--- src/rtl/nibble_serial_adder_ctrl_pkg.sv ---
// -----------------------------------------------------------------------------
// nibble_serial_adder_ctrl_pkg
//   Shared definitions for the nibble-serial add/subtract controller and the
//   4-bit ripple-carry slice it sequences.
//   Contents:
//     NIBBLE  - slice width in bits (one nibble processed per clock)
//     state_e - controller state encoding (IDLE -> RUN -> DONE -> IDLE)
// -----------------------------------------------------------------------------
package nibble_serial_adder_ctrl_pkg;

  localparam int NIBBLE = 4;

  typedef enum logic [1:0] {
    ST_IDLE = 2'd0,
    ST_RUN  = 2'd1,
    ST_DONE = 2'd2
  } state_e;

endpackage : nibble_serial_adder_ctrl_pkg

--- src/rtl/ripple_carry_4_bit_adder.sv ---
// -----------------------------------------------------------------------------
// ripple_carry_4_bit_adder
//   Purely combinational 4-bit ripple-carry adder built from full-adder cells.
//   Ports:
//     A  [3:0] in   addend
//     B  [3:0] in   addend
//     C0       in   carry in
//     S  [3:0] out  sum bits
//     C4       out  carry out of bit 3
// -----------------------------------------------------------------------------
module ripple_carry_4_bit_adder
  import nibble_serial_adder_ctrl_pkg::*;
(
  input  logic [NIBBLE-1:0] A,
  input  logic [NIBBLE-1:0] B,
  input  logic              C0,
  output logic [NIBBLE-1:0] S,
  output logic              C4
);

  logic [NIBBLE:0] c;

  // NOTE: every variable assigned in always_comb gets a value on every path
  // (here the defaults at the top), otherwise synthesis infers a latch.
  always_comb begin
    c    = '0;
    S    = '0;
    c[0] = C0;
    for (int i = 0; i < NIBBLE; i++) begin
      S[i]   = A[i] ^ B[i] ^ c[i];
      c[i+1] = (A[i] & B[i]) | (c[i] & (A[i] ^ B[i]));
    end
  end

  assign C4 = c[NIBBLE];

endmodule : ripple_carry_4_bit_adder

--- src/rtl/nibble_serial_adder_ctrl.sv ---
// -----------------------------------------------------------------------------
// nibble_serial_adder_ctrl
//   Adds or subtracts two WIDTH-bit operands by stepping a single shared 4-bit
//   ripple-carry slice across them, least-significant nibble first, one nibble
//   per clock. The inter-nibble carry lives in a register.
//   Parameters:
//     WIDTH  operand width; multiple of 4 and >= 8
//   Ports:
//     clk    in   rising-edge clock
//     rst    in   asynchronous active-high reset
//     start  in   request, sampled only in IDLE
//     sub    in   0: a+b+cin, 1: a-b (cin ignored)
//     a, b   in   operands, captured when start is accepted
//     cin    in   carry-in for add mode
//     busy   out  high whenever the controller is not idle
//     done   out  one-cycle pulse, result valid
//     sum    out  result register
//     cout   out  carry out of the MSB nibble (sub: 1 = no borrow)
//     ovf    out  signed overflow of the final result
//   Timing: accept on edge k, done high after edge k+NIB; one operation per
//   NIB+2 cycles when issued back to back.
// -----------------------------------------------------------------------------
module nibble_serial_adder_ctrl
  import nibble_serial_adder_ctrl_pkg::*;
#(
  parameter int WIDTH = 16
) (
  input  logic             clk,
  input  logic             rst,
  input  logic             start,
  input  logic             sub,
  input  logic [WIDTH-1:0] a,
  input  logic [WIDTH-1:0] b,
  input  logic             cin,
  output logic             busy,
  output logic             done,
  output logic [WIDTH-1:0] sum,
  output logic             cout,
  output logic             ovf
);

  localparam int NIB   = WIDTH / NIBBLE;
  localparam int IDX_W = (NIB > 1) ? $clog2(NIB) : 1;
  localparam logic [IDX_W-1:0] LAST_IDX = IDX_W'(NIB - 1);

  // ---------------------------------------------------------------------------
  // State and datapath registers
  // ---------------------------------------------------------------------------
  state_e           state_q, state_d;
  logic             busy_q;
  logic             done_q;

  logic [WIDTH-1:0] a_q;       // operand A as captured
  logic [WIDTH-1:0] b_q;       // effective operand B (already inverted for sub)
  logic [IDX_W-1:0] idx_q;     // nibble currently presented to the slice
  logic             carry_q;   // carry chained between nibble steps
  logic [WIDTH-1:0] sum_q;
  logic             cout_q;
  logic             ovf_q;

  logic             accept;
  logic             last_step;

  // Slice connections
  logic [NIBBLE-1:0] a_nib;
  logic [NIBBLE-1:0] b_nib;
  logic [NIBBLE-1:0] s_nib;
  logic              c4;
  int unsigned       nib_lsb;

  assign accept    = (state_q == ST_IDLE) && start;
  assign last_step = (state_q == ST_RUN) && (idx_q == LAST_IDX);

  // ---------------------------------------------------------------------------
  // Nibble mux and the shared adder slice
  // ---------------------------------------------------------------------------
  assign nib_lsb = NIBBLE * 32'(idx_q);
  assign a_nib   = a_q[nib_lsb +: NIBBLE];
  assign b_nib   = b_q[nib_lsb +: NIBBLE];

  ripple_carry_4_bit_adder u_slice (
    .A  (a_nib),
    .B  (b_nib),
    .C0 (carry_q),
    .S  (s_nib),
    .C4 (c4)
  );

  // ---------------------------------------------------------------------------
  // FSM
  // ---------------------------------------------------------------------------
  always_comb begin
    state_d = state_q;
    case (state_q)
      ST_IDLE: if (start)     state_d = ST_RUN;
      ST_RUN:  if (last_step) state_d = ST_DONE;
      ST_DONE:                state_d = ST_IDLE;
      default:                state_d = ST_IDLE;
    endcase
  end

  // busy/done are registered from the next state so they line up exactly with
  // the state they describe, without a combinational decode on the outputs.
  // NOTE: sequential state uses non-blocking (<=) assignments so every
  // register samples its inputs as they were before the edge.
  always_ff @(posedge clk or posedge rst) begin
    if (rst) begin
      state_q <= ST_IDLE;
      busy_q  <= 1'b0;
      done_q  <= 1'b0;
    end else begin
      state_q <= state_d;
      busy_q  <= (state_d != ST_IDLE);
      done_q  <= (state_d == ST_DONE);
    end
  end

  // ---------------------------------------------------------------------------
  // Datapath
  // ---------------------------------------------------------------------------
  // NOTE: operand registers are reset along with the rest even though their
  // value is don't-care until the next accept; it keeps the block free of X
  // after reset at negligible cost for registers this narrow.
  always_ff @(posedge clk or posedge rst) begin
    if (rst) begin
      a_q     <= '0;
      b_q     <= '0;
      idx_q   <= '0;
      carry_q <= 1'b0;
      sum_q   <= '0;
      cout_q  <= 1'b0;
      ovf_q   <= 1'b0;
    end else if (accept) begin
      a_q     <= a;
      // Subtraction as a + ~b + 1: invert B here, force the first carry to 1.
      b_q     <= sub ? ~b : b;
      carry_q <= sub ? 1'b1 : cin;
      sum_q   <= '0;
      idx_q   <= '0;
    end else if (state_q == ST_RUN) begin
      sum_q[nib_lsb +: NIBBLE] <= s_nib;
      carry_q                  <= c4;
      if (last_step) begin
        idx_q  <= '0;
        cout_q <= c4;
        // s_nib[MSB] is the final sum's sign bit at this step.
        ovf_q  <= (a_q[WIDTH-1] == b_q[WIDTH-1]) &&
                  (s_nib[NIBBLE-1] != a_q[WIDTH-1]);
      end else begin
        idx_q  <= idx_q + IDX_W'(1);
      end
    end
  end

  assign busy = busy_q;
  assign done = done_q;
  assign sum  = sum_q;
  assign cout = cout_q;
  assign ovf  = ovf_q;

endmodule : nibble_serial_adder_ctrl

--- config.mk ---
export PLATFORM = ihp-sg13g2
export DESIGN_NAME = nibble_serial_adder_ctrl
export DESIGN_NICKNAME = d
export VERILOG_FILES = /design/src/rtl/nibble_serial_adder_ctrl_pkg.sv /design/src/rtl/ripple_carry_4_bit_adder.sv /design/src/rtl/nibble_serial_adder_ctrl.sv
export SDC_FILE = /design/constraint.sdc
export NUM_CORES = 1
export LEC_CHECK = 0
export ABC_AREA = 1
export CORE_MARGIN = 20
export CORE_UTILIZATION = 35
export DETAILED_ROUTE_END_ITERATION = 10
export DONT_BUFFER_PORTS = 1
export SETUP_SLACK_MARGIN = 0.4
export SLEW_MARGIN = 10
export SYNTH_ARGS = -nofsm -noshare
export SYNTH_HDL_FRONTEND = slang
export SYNTH_SLANG_ARGS = --single-unit
--- constraint.sdc ---
create_clock -name clk -period 1.9 [get_ports clk]
set_clock_uncertainty 0.05 [all_clocks]
set_input_delay 0.475 -clock clk [delete_from_list [all_inputs] [get_ports clk]]
set_output_delay 0.475 -clock clk [all_outputs]
set_load 0.03 [all_outputs]
==> results of run 1 <==
==> how the worst max path moves through the flow <==
stage | startpoint | end | slack (ps) | cells after the start
2_1_floorplan | idx_q[0] | ovf | 550 | 14
3_3_place_gp | idx_q[1] | ovf | 390 | 14
4_1_cts | idx_q[0] | sum[15] | 400 | 14
5_1_grt | idx_q[0] | sum[2] | 260 | 11
3_5_place_dp | idx_q[1] | sum[15] | 310 | 14
6_report | idx_q[1] | sum[15] | 360 | 14
==> final cells by class <==
cell class	count	area share [%]
Clock buffer	9	2.41
Inverter	38	4.01
Timing Repair Buffer	41	5.99
Multi-Input combinational cell	197	36.9
Sequential cell	56	50.7
==> state kept, by name, summed over array words and instances (netlist names) <==
name     count
a_q         16
ovf          1
busy         1
carry_q      1
b_q         16
idx_q        2
sum         16
done         1
state_q      1
cout         1
==> critical path, stage by stage, from the launching register on <==
cell	delay (ps)
dfrbpq_2	240
nor2_2	130
buf_1	100
nand2_1	60
nand2_1	60
nor2_2	50
nor2_2	80
a21oi_2	50
o21ai_1	170
nand2_2	100
nand2_2	60
nand2_2	60
nand2_2	70
nand2_1	60
o21ai_1	60
==> routing by layer <==
metal,up-vias,wire length [um],GRT usage (%)
Metal2,945,5230,12.6
Metal1,1098,-,-
Metal3,13,4220,8.15
Metal5,-,0,0
Metal4,0,99,0
==> per-stage QoR <==
stage / hold slack [ps] / cell area [um^2] / util [%] / instances / setup slack, ps
after floorplan: 218 / 5050 / - / 300 / 547
after global placement: 233 / 5080 / 36.3 / 314 / 388
after detailed placement: 232 / 5080 / 36.3 / 314 / 307
after CTS: 245 / 5250 / 37.5 / 325 / 401
after global routing: 259 / 5420 / 38.7 / 341 / 263
final: 244 / 5420 / 38.7 / 341 / 363
==> what timing repair did <==
| item | in CTS | in global routing |
|---|---|---|
| setup buffers | 2 | 16 |
| pin swaps | 2 | 18 |
| endpoints found under the setup margin | 11 | 13 |
| cloned | 0 | 0 |
| gates resized for setup | 6 | 17 |
==> kinds of logic (layout without fill, tap and decap cells) <==
family                 Yosys count  count (layout)  synth area share [%]
buffers and inverters           47              88                  7.04
flip-flops                      56              56                  54.3
AO/OA/AOI/OAI                   57              57                  10.5
multiplexers                    15              15                  5.39
AND/OR/NAND/NOR                104             104                  16.7
XOR/XNOR                        21              21                  6.04
==> cell usage in the layout, fill, tap and decap left out, types with 2 or more instances in the layout <==
cell type and n:
nand2_2 20, buf_4 9, nand3_1 11, inv_2 3
xor2_1 7, o21ai_1 42, a22oi_1 7, xnor2_1 14
dfrbpq_2 2, nor2_1 9, nor2_2 8, dfrbpq_1 54
inv_1 34, mux2_1 15, nand2_1 53, buf_2 6
a21oi_1 7, buf_1 34
==> results by group, run 1 <==
Synthesis
  – #FFs+latches synth: 56
  – Top-count cell post-synth: nand2_1
  – Syn Inst Count: 300
  – Most frequent cells after synthesis: nand2_1, dfrbpq_1, o21ai_1
  – Cell type with the largest total area after synthesis: dfrbpq_1
  – Syn. warnings: 1
  – Post-synth net total: 337
  – Mean Syn Cell Area: 16.8 um^2
  – Main area contributors after synthesis: dfrbpq_1, nand2_1, o21ai_1, mux2_1, xnor2_1
  – Top FF cell, synth: dfrbpq_1
  – Mapped Area: 0.00505 mm^2
  – Sequential cell area fraction in the yosys report: 54.3%
  – Synth top area share: 54.3%
  – Distinct cells, synth: 20

Place
  – # port buffers: 0
  – DP HPWL: 7460 um
  – Gp weighted congestion: 0.520

CTS
  – Maximum root-to-sink buffer count: 2
  – # hold bufs at CTS: 0
  – Max H-tree Level: 3
  – CTS tree: done
  – Num CTS Buffers: 9
  – Root Driver: buf_4
  – CTS clk-pin slew, worst paths: 60 ps
  – Clk sinks: 56
  – Clk Latency, worst-skew pair: 240 ps

Global routing
  – Gr usage total: 5.05%
  – First-pass GRT wire length: 14,200 um
  – Antenna violations before repair: 0
  – Vias in the first global route: 2,120
  – GR Overflow Total: 0
  – Largest net degree at the start of global routing: 18

Layout
  – Fillers: 889
  – Area Growth Syn to Fin: 7.40%
  – Ratio of cells with drive above 1 in the final layout: 15.2%
  – Nets@finish: 380
  – Antenna Cells: 0
  – Register Area: 0.00275 mm^2
  – Multi-input gate area: 0.00200 mm^2

STA
  – Final hold violation count: 0
  – Final setup viols: 0
  – Pins Over Slew Limit: 0
  – Worst-margin pin slew: 233 ps
  – Max-fanout violation count: 0
  – RSZ-0062 raised after global routing: yes
  – Setup TNS: 0 ps
  – Slew HR: 90.7%
  – Fin crit share: 80.9%
  – Fmax: 0.651 GHz
  – Minimum clock period: 1540 ps

Hold path
  – Hold Path Class: flop to flop
  – Hold EP: b_q[12]
  – Min-delay src: b_q[12]
  – Hold-critical path depth: 2

Worst setup path
  – Worst R2R Setup Slack: 360 ps
  – WP data required: 1950 ps
  – Crit Path Category: flop to flop
  – CP endpoint kind: flop
  – Critical Path Start Type: flop
  – CP max FO: 6
  – R2R Path End: sum[15]
  – R2R cell count: 14
  – Worst Path Arrival: 1580 ps
  – Critical R2R Launch: idx_q[1]

Floorplan
  – Die extent in x: 160 um
  – Core Box Area: 0.0140 mm^2
  – TAP cells: 0
  – Initial Util: 36.1%
  – Io pins: 57
  – DIE AREA: 0.0256 mm^2
  – Die Y: 160 um
  – Row cnt: 31

Outcome
  – Status: complete, no violations

Drt
  – First-pass iteration count of the detailed router: 4
  – Drt drc: 0
  – Mean routed wirelength per cell: 28.0 um
  – Overall routed net length: 9550 um
  – ANT nets after route: 0
  – Number of vias in the routed layout: 2,056
  – Vias per cell: 6.03
  – Drt initial violations: 96

Job
  – Max-Cap Viols: 0
Power of run 1 is not shown: default switching activity piles up to over one toggle a cycle in this logic, so the estimate is an artifact.
==> run 2, diff against run 1 <==
Clock period 1.9 ns to 1.4 ns, I/O delays scaled along.
==> run 2 against run 1 <==
Net effect: the flow now finishes with violations (setup timing); non-clock buffer count grew 18; worst setup slack worse by 450 ps; clock-buffer cell count grew 6; final cell count is 7.0% higher; critical path type unchanged.
==> results by group, run 2 (synthesis gave the netlist of run 1 again) <==
Outcome
  – Status: finished, violations left (was complete, no violations)
  – Violated checks: setup timing

Floorplan
  – Io pins: 57 (unchanged)
  – TAP cells: 0 (unchanged)
  – Row cnt: 31 (unchanged)
  – Core Box Area: 0.0140 mm^2 (unchanged)
  – DIE AREA: 0.0256 mm^2 (unchanged)
  – Die extent in x: 160 um (unchanged)
  – Die Y: 160 um (unchanged)
  – Initial Util: 36.1% (unchanged)

Drt
  – First-pass iteration count of the detailed router: 4 (unchanged)
  – Mean routed wirelength per cell: 26.3 um (was 28.0 um)
  – Drt initial violations: 102 (was 96)
  – Drt drc: 0 (unchanged)
  – Overall routed net length: 9590 um (was 9550 um)
  – Vias per cell: 5.73 (was 6.03)
  – Number of vias in the routed layout: 2,091 (was 2,056)
  – ANT nets after route: 0 (unchanged)

Global routing
  – GR Overflow Total: 0 (unchanged)
  – Vias in the first global route: 2,248 (was 2,120)
  – Largest net degree at the start of global routing: 18 (unchanged)
  – First-pass GRT wire length: 15,100 um (was 14,200 um)
  – Antenna violations before repair: 0 (unchanged)
  – Gr usage total: 5.25% (was 5.05%)

Layout
  – Antenna Cells: 0 (unchanged)
  – Multi-input gate area: 0.00204 mm^2 (was 0.00200 mm^2)
  – Register Area: 0.00275 mm^2 (about the same)
  – Utilization after layout: 40.9% (was 38.7%)
  – Area Growth Syn to Fin: 13.4% (was 7.40%)
  – Nets@finish: 398 (was 380)
  – Final std cells w/o fill: 365 (was 341)
  – Most frequent cells in the layout: dfrbpq_1, buf_1, nand2_1 (was dfrbpq_1, nand2_1, o21ai_1)
  – Ratio of cells with drive above 1 in the final layout: 20.0% (was 15.2%)
  – Fillers: 886 (was 889)
  – Most common cell after layout, fill and taps aside: dfrbpq_1 (unchanged)

Worst setup path
  – Crit path cell chain: buf_2 > buf_1 > nand3_1 > nand2_1 > nor2_2 > nor2_2 > a21oi_2 > o21ai_1 > nand2_2 > nand2_2 > nand2_2 > nand2_2 > nand2_1 > o21ai_1 (was nor2_2 > buf_1 > nand2_1 > nand2_1 > nor2_2 > nor2_2 > a21oi_2 > o21ai_1 > nand2_2 > nand2_2 > nand2_2 > nand2_2 > nand2_1 > o21ai_1)
  – Worst R2R Setup Slack: -80 ps (was 360 ps)
  – R2R cell count: 14 (unchanged)
  – Crit-path max cell delay: 240 ps (about the same)
  – CP top delay family: simple AND/OR/NAND/NOR gates (unchanged)
  – Critical R2R Launch: idx_q[1] (unchanged)
  – WP data required: 1450 ps (was 1950 ps)
  – CP endpoint kind: flop (unchanged)
  – Crit Path Category: flop to flop (unchanged)
  – Critical Path Start Type: flop (unchanged)
  – Worst path most repeated cell: nand2_2 (unchanged)
  – Slowest-stage cell, CP: dfrbpq_2 (unchanged)
  – Worst path bufs/invs: 2 (was 1)
  – Worst Path Arrival: 1540 ps (was 1580 ps)
  – R2R Path End: sum[11] (was sum[15])
  – CP max FO: 6 (unchanged)

Place
  – # port buffers: 0 (unchanged)
  – DP Cell Count: 334 (was 314)
  – DP HPWL: 7690 um (was 7460 um)
  – Gp weighted congestion: 0.498 (was 0.520)
  – Setup Slack @ Placement: -63.1 ps (was 307 ps)

CTS
  – Root Driver: buf_4 (unchanged)
  – Max H-tree Level: 3 (unchanged)
  – # hold bufs at CTS: 0 (unchanged)
  – Num CTS Buffers: 9 (unchanged)
  – Clk sinks: 56 (unchanged)
  – CTS clk-pin slew, worst paths: 50 ps (was 60 ps)
  – Clk Latency, worst-skew pair: 230 ps (was 240 ps)
  – CTS tree: done (unchanged)
  – Maximum root-to-sink buffer count: 2 (unchanged)

STA
  – PnR worst setup slack: -82.6 ps (was 363 ps)
  – Slew HR: 90.8% (was 90.7%)
  – Pins Over Slew Limit: 0 (unchanged)
  – Max-fanout violation count: 0 (unchanged)
  – Final setup viols: 11 (was 0)
  – Fin crit share: 106% (was 80.9%)
  – Minimum clock period: 1480 ps (was 1540 ps)
  – Fmax: 0.674 GHz (was 0.651 GHz)
  – Final hold violation count: 0 (unchanged)
  – RSZ-0062 raised after global routing: yes (unchanged)
  – Worst-margin pin slew: 231 ps (was 233 ps)

Job
  – Max-Cap Viols: 0 (unchanged)

Hold path
  – Hold-critical path depth: 2 (unchanged)
  – Hold Path Class: input pin to flop (was flop to flop)
  – Min-delay src: a[9] (was b_q[12])
  – Hold EP: a_q[9] (was b_q[12])
## run 2: final cells by class
cell class                 count  share of cell area (%)
clock buffer                  15                    3.04
inverter                      38                    4.15
multi-input combinational    197                    35.6
sequential                    56                    48.0
timing repair buffer          59                    9.19
## run 2: metal layers
metal	part of all wire (%)	track usage [%]	wire length, um	up-vias
Metal1	-	-	-	1145
Metal2	57	13.7	5510	927
Metal3	42	7.96	3990	19
Metal4	0.95	0	91	0
Metal5	0	0	0	-
## run 2: timing repair
item | in CTS | in global routing
pin swaps | 18 | 6
gates resized for setup | 15 | 6
hold endpoints to repair | 0 | 0
setup buffers | 15 | 1
setup endpoints to repair | 37 | 25
## run 2: how the worst max path moves through the flow
stage / from / end / slack (ps) / depth (start not counted)
2_1_floorplan: idx_q[0] / ovf / 80 / 15
3_3_place_gp: idx_q[0] / sum[7] / -10 / 13
3_5_place_dp: idx_q[0] / sum[7] / -60 / 13
4_1_cts: idx_q[0] / sum[15] / -50 / 14
5_1_grt: idx_q[0] / sum[15] / -180 / 15
6_report: idx_q[1] / sum[11] / -80 / 14
## run 2: through the flow
| step | TNS (ps) | instance area [um^2] | hold slack, ps |
|---|---|---|---|
| 2_1_floorplan | 0 | 5190 | 217 |
| 3_3_place_gp | -34.8 | 5330 | 232 |
| 3_5_place_dp | -378 | 5330 | 233 |
| 4_1_cts | -254 | 5690 | 150 |
| 5_1_grt | -1930 | 5730 | 131 |
| 6_report | -548 | 5730 | 159 |
Power of run 2 is left out for the same reason.
==> run 3, diff against run 2 <==
Settings changed: RECOVER_POWER from default to 25.
==> run 3 against run 2 <==
Net effect: the flow still finishes with violations (setup timing); clock-buffer cell count is the same; flip-flop and latch count is the same; routed wire length decreased by 0.29%; critical path depth unchanged; critical endpoint unchanged; largest cell class unchanged.
==> results by group, run 3 (synthesis gave the netlist of run 1 again) <==
CTS
  – Clk Latency, worst-skew pair: 230 ps (about the same)
  – Clk sinks: 56 (unchanged)
  – Maximum root-to-sink buffer count: 2 (unchanged)
  – Num CTS Buffers: 9 (unchanged)
  – Root Driver: buf_4 (unchanged)
  – # hold bufs at CTS: 0 (unchanged)
  – CTS tree: done (unchanged)
  – CTS clk-pin slew, worst paths: 50 ps (about the same)
  – Max H-tree Level: 3 (unchanged)

STA
  – Worst-margin pin slew: 231 ps (about the same)
  – Minimum clock period: 1490 ps (was 1480 ps)
  – Final hold violation count: 0 (unchanged)
  – Fin crit share: 106% (about the same)
  – Fmax: 0.673 GHz (was 0.674 GHz)
  – Slew HR: 90.8% (unchanged)
  – PnR worst setup slack: -85.1 ps (was -82.6 ps)
  – Final setup viols: 11 (unchanged)
  – RSZ-0062 raised after global routing: yes (unchanged)
  – Max-fanout violation count: 0 (unchanged)
  – Pins Over Slew Limit: 0 (unchanged)

Worst setup path
  – Slowest-stage cell, CP: dfrbpq_2 (unchanged)
  – Worst Setup SP: idx_q[1] (unchanged)
  – Critical Path Start Type: flop (unchanged)
  – Critical R2R Launch: idx_q[1] (unchanged)
  – Crit path cell chain: buf_2 > buf_1 > nand3_1 > nand2_1 > nor2_2 > nor2_2 > a21oi_2 > o21ai_1 > nand2_2 > nand2_2 > nand2_2 > nand2_2 > nand2_1 > o21ai_1 (unchanged)
  – Worst path most repeated cell: nand2_2 (unchanged)
  – Crit Path Category: flop to flop (unchanged)
  – CP endpoint kind: flop (unchanged)
  – Worst Path Arrival: 1540 ps (about the same)
  – Crit-path max cell delay: 240 ps (about the same)
  – WP data required: 1450 ps (about the same)
  – CP max FO: 6 (unchanged)

Floorplan
  – Die extent in x: 160 um (unchanged)
  – TAP cells: 0 (unchanged)
  – Die Y: 160 um (unchanged)
  – Row cnt: 31 (unchanged)
  – Io pins: 57 (unchanged)
  – DIE AREA: 0.0256 mm^2 (unchanged)
  – Core Box Area: 0.0140 mm^2 (unchanged)
  – Initial Util: 36.1% (unchanged)

Place
  – Setup Slack @ Placement: -63.1 ps (unchanged)
  – Gp weighted congestion: 0.498 (unchanged)
  – DP HPWL: 7690 um (unchanged)
  – # port buffers: 0 (unchanged)

Drt
  – Number of vias in the routed layout: 2,096 (was 2,091)
  – Vias per cell: 5.74 (was 5.73)
  – Drt drc: 0 (unchanged)
  – Overall routed net length: 9560 um (was 9590 um)
  – ANT nets after route: 0 (unchanged)
  – Drt initial violations: 106 (was 102)
  – Mean routed wirelength per cell: 26.2 um (was 26.3 um)
  – First-pass iteration count of the detailed router: 4 (unchanged)

Hold path
  – Min-delay src: a[9] (unchanged)
  – Hold Path Class: input pin to flop (unchanged)

Global routing
  – Gr usage total: 5.25% (unchanged)
  – Antenna violations before repair: 0 (unchanged)
  – First-pass GRT wire length: 15,100 um (unchanged)
  – Largest net degree at the start of global routing: 18 (unchanged)
  – GR Overflow Total: 0 (unchanged)
  – Vias in the first global route: 2,248 (unchanged)

Layout
  – Nets@finish: 398 (unchanged)
  – Area Growth Syn to Fin: 13.3% (was 13.4%)
  – Most frequent cells in the layout: dfrbpq_1, buf_1, nand2_1 (unchanged)
  – Antenna Cells: 0 (unchanged)
  – Ratio of cells with drive above 1 in the final layout: 19.5% (was 20.0%)
  – Utilization after layout: 40.8% (was 40.9%)
  – Most common cell after layout, fill and taps aside: dfrbpq_1 (unchanged)

Job
  – Max-Cap Viols: 0 (unchanged)

Outcome
  – Status: finished, violations left (unchanged)
  – Violated checks: setup timing (unchanged)
-- run 3: what timing repair did --
item | 4_1_cts | 5_1_grt
pin swaps | 18 | 6
setup endpoints to repair | 37 | 25
setup buffers | 15 | 1
gates resized for setup | 15 | 6
-- run 3: worst paths after layout --
kind	end	slack, ps	cells after the start
hold reg to reg	b_q[2]	250	2
min in group asynchronous	b_q[15]	300	1
setup / recovery	sum[11]	-90	14
setup reg to reg	sum[11]	-90	14
hold / removal	a_q[9]	160	2
max in group asynchronous	idx_q[1]	580	3
-- run 3: through the flow --
step / hold slack, ps / cells / instance area [um^2] / setup TNS [ps]
3_3_place_gp: 232 / 334 / 5330 / -34.8
4_1_cts: 150 / 364 / 5690 / -254
5_1_grt: 131 / 365 / 5720 / -1930
3_5_place_dp: 233 / 334 / 5330 / -378
6_report: 159 / 365 / 5720 / -563
2_1_floorplan: 217 / 300 / 5190 / 0
-- run 3: area by class of cell --
type                    count  area, um^2
clock buffers              15         174
fillers                   888        8290
inverters                  38         232
multi-input cells         197        2040
flip-flops and latches     56        2750
repair buffers             59         524
-- run 3: per-layer routing --
metal | wire length (um) | global-route usage [%]
Metal5 | 0 | 0
Metal3 | 3970 | 7.96
Metal4 | 94 | 0
Metal2 | 5490 | 13.7
-- run 3: critical path, delay by kind of cell, from the launching register on --
family	cells	cell delay (ps)
compound gates	3	250
buf+inv	2	160
flops	1	240
simple gates	9	680
Power of run 3 is left out for the same reason.
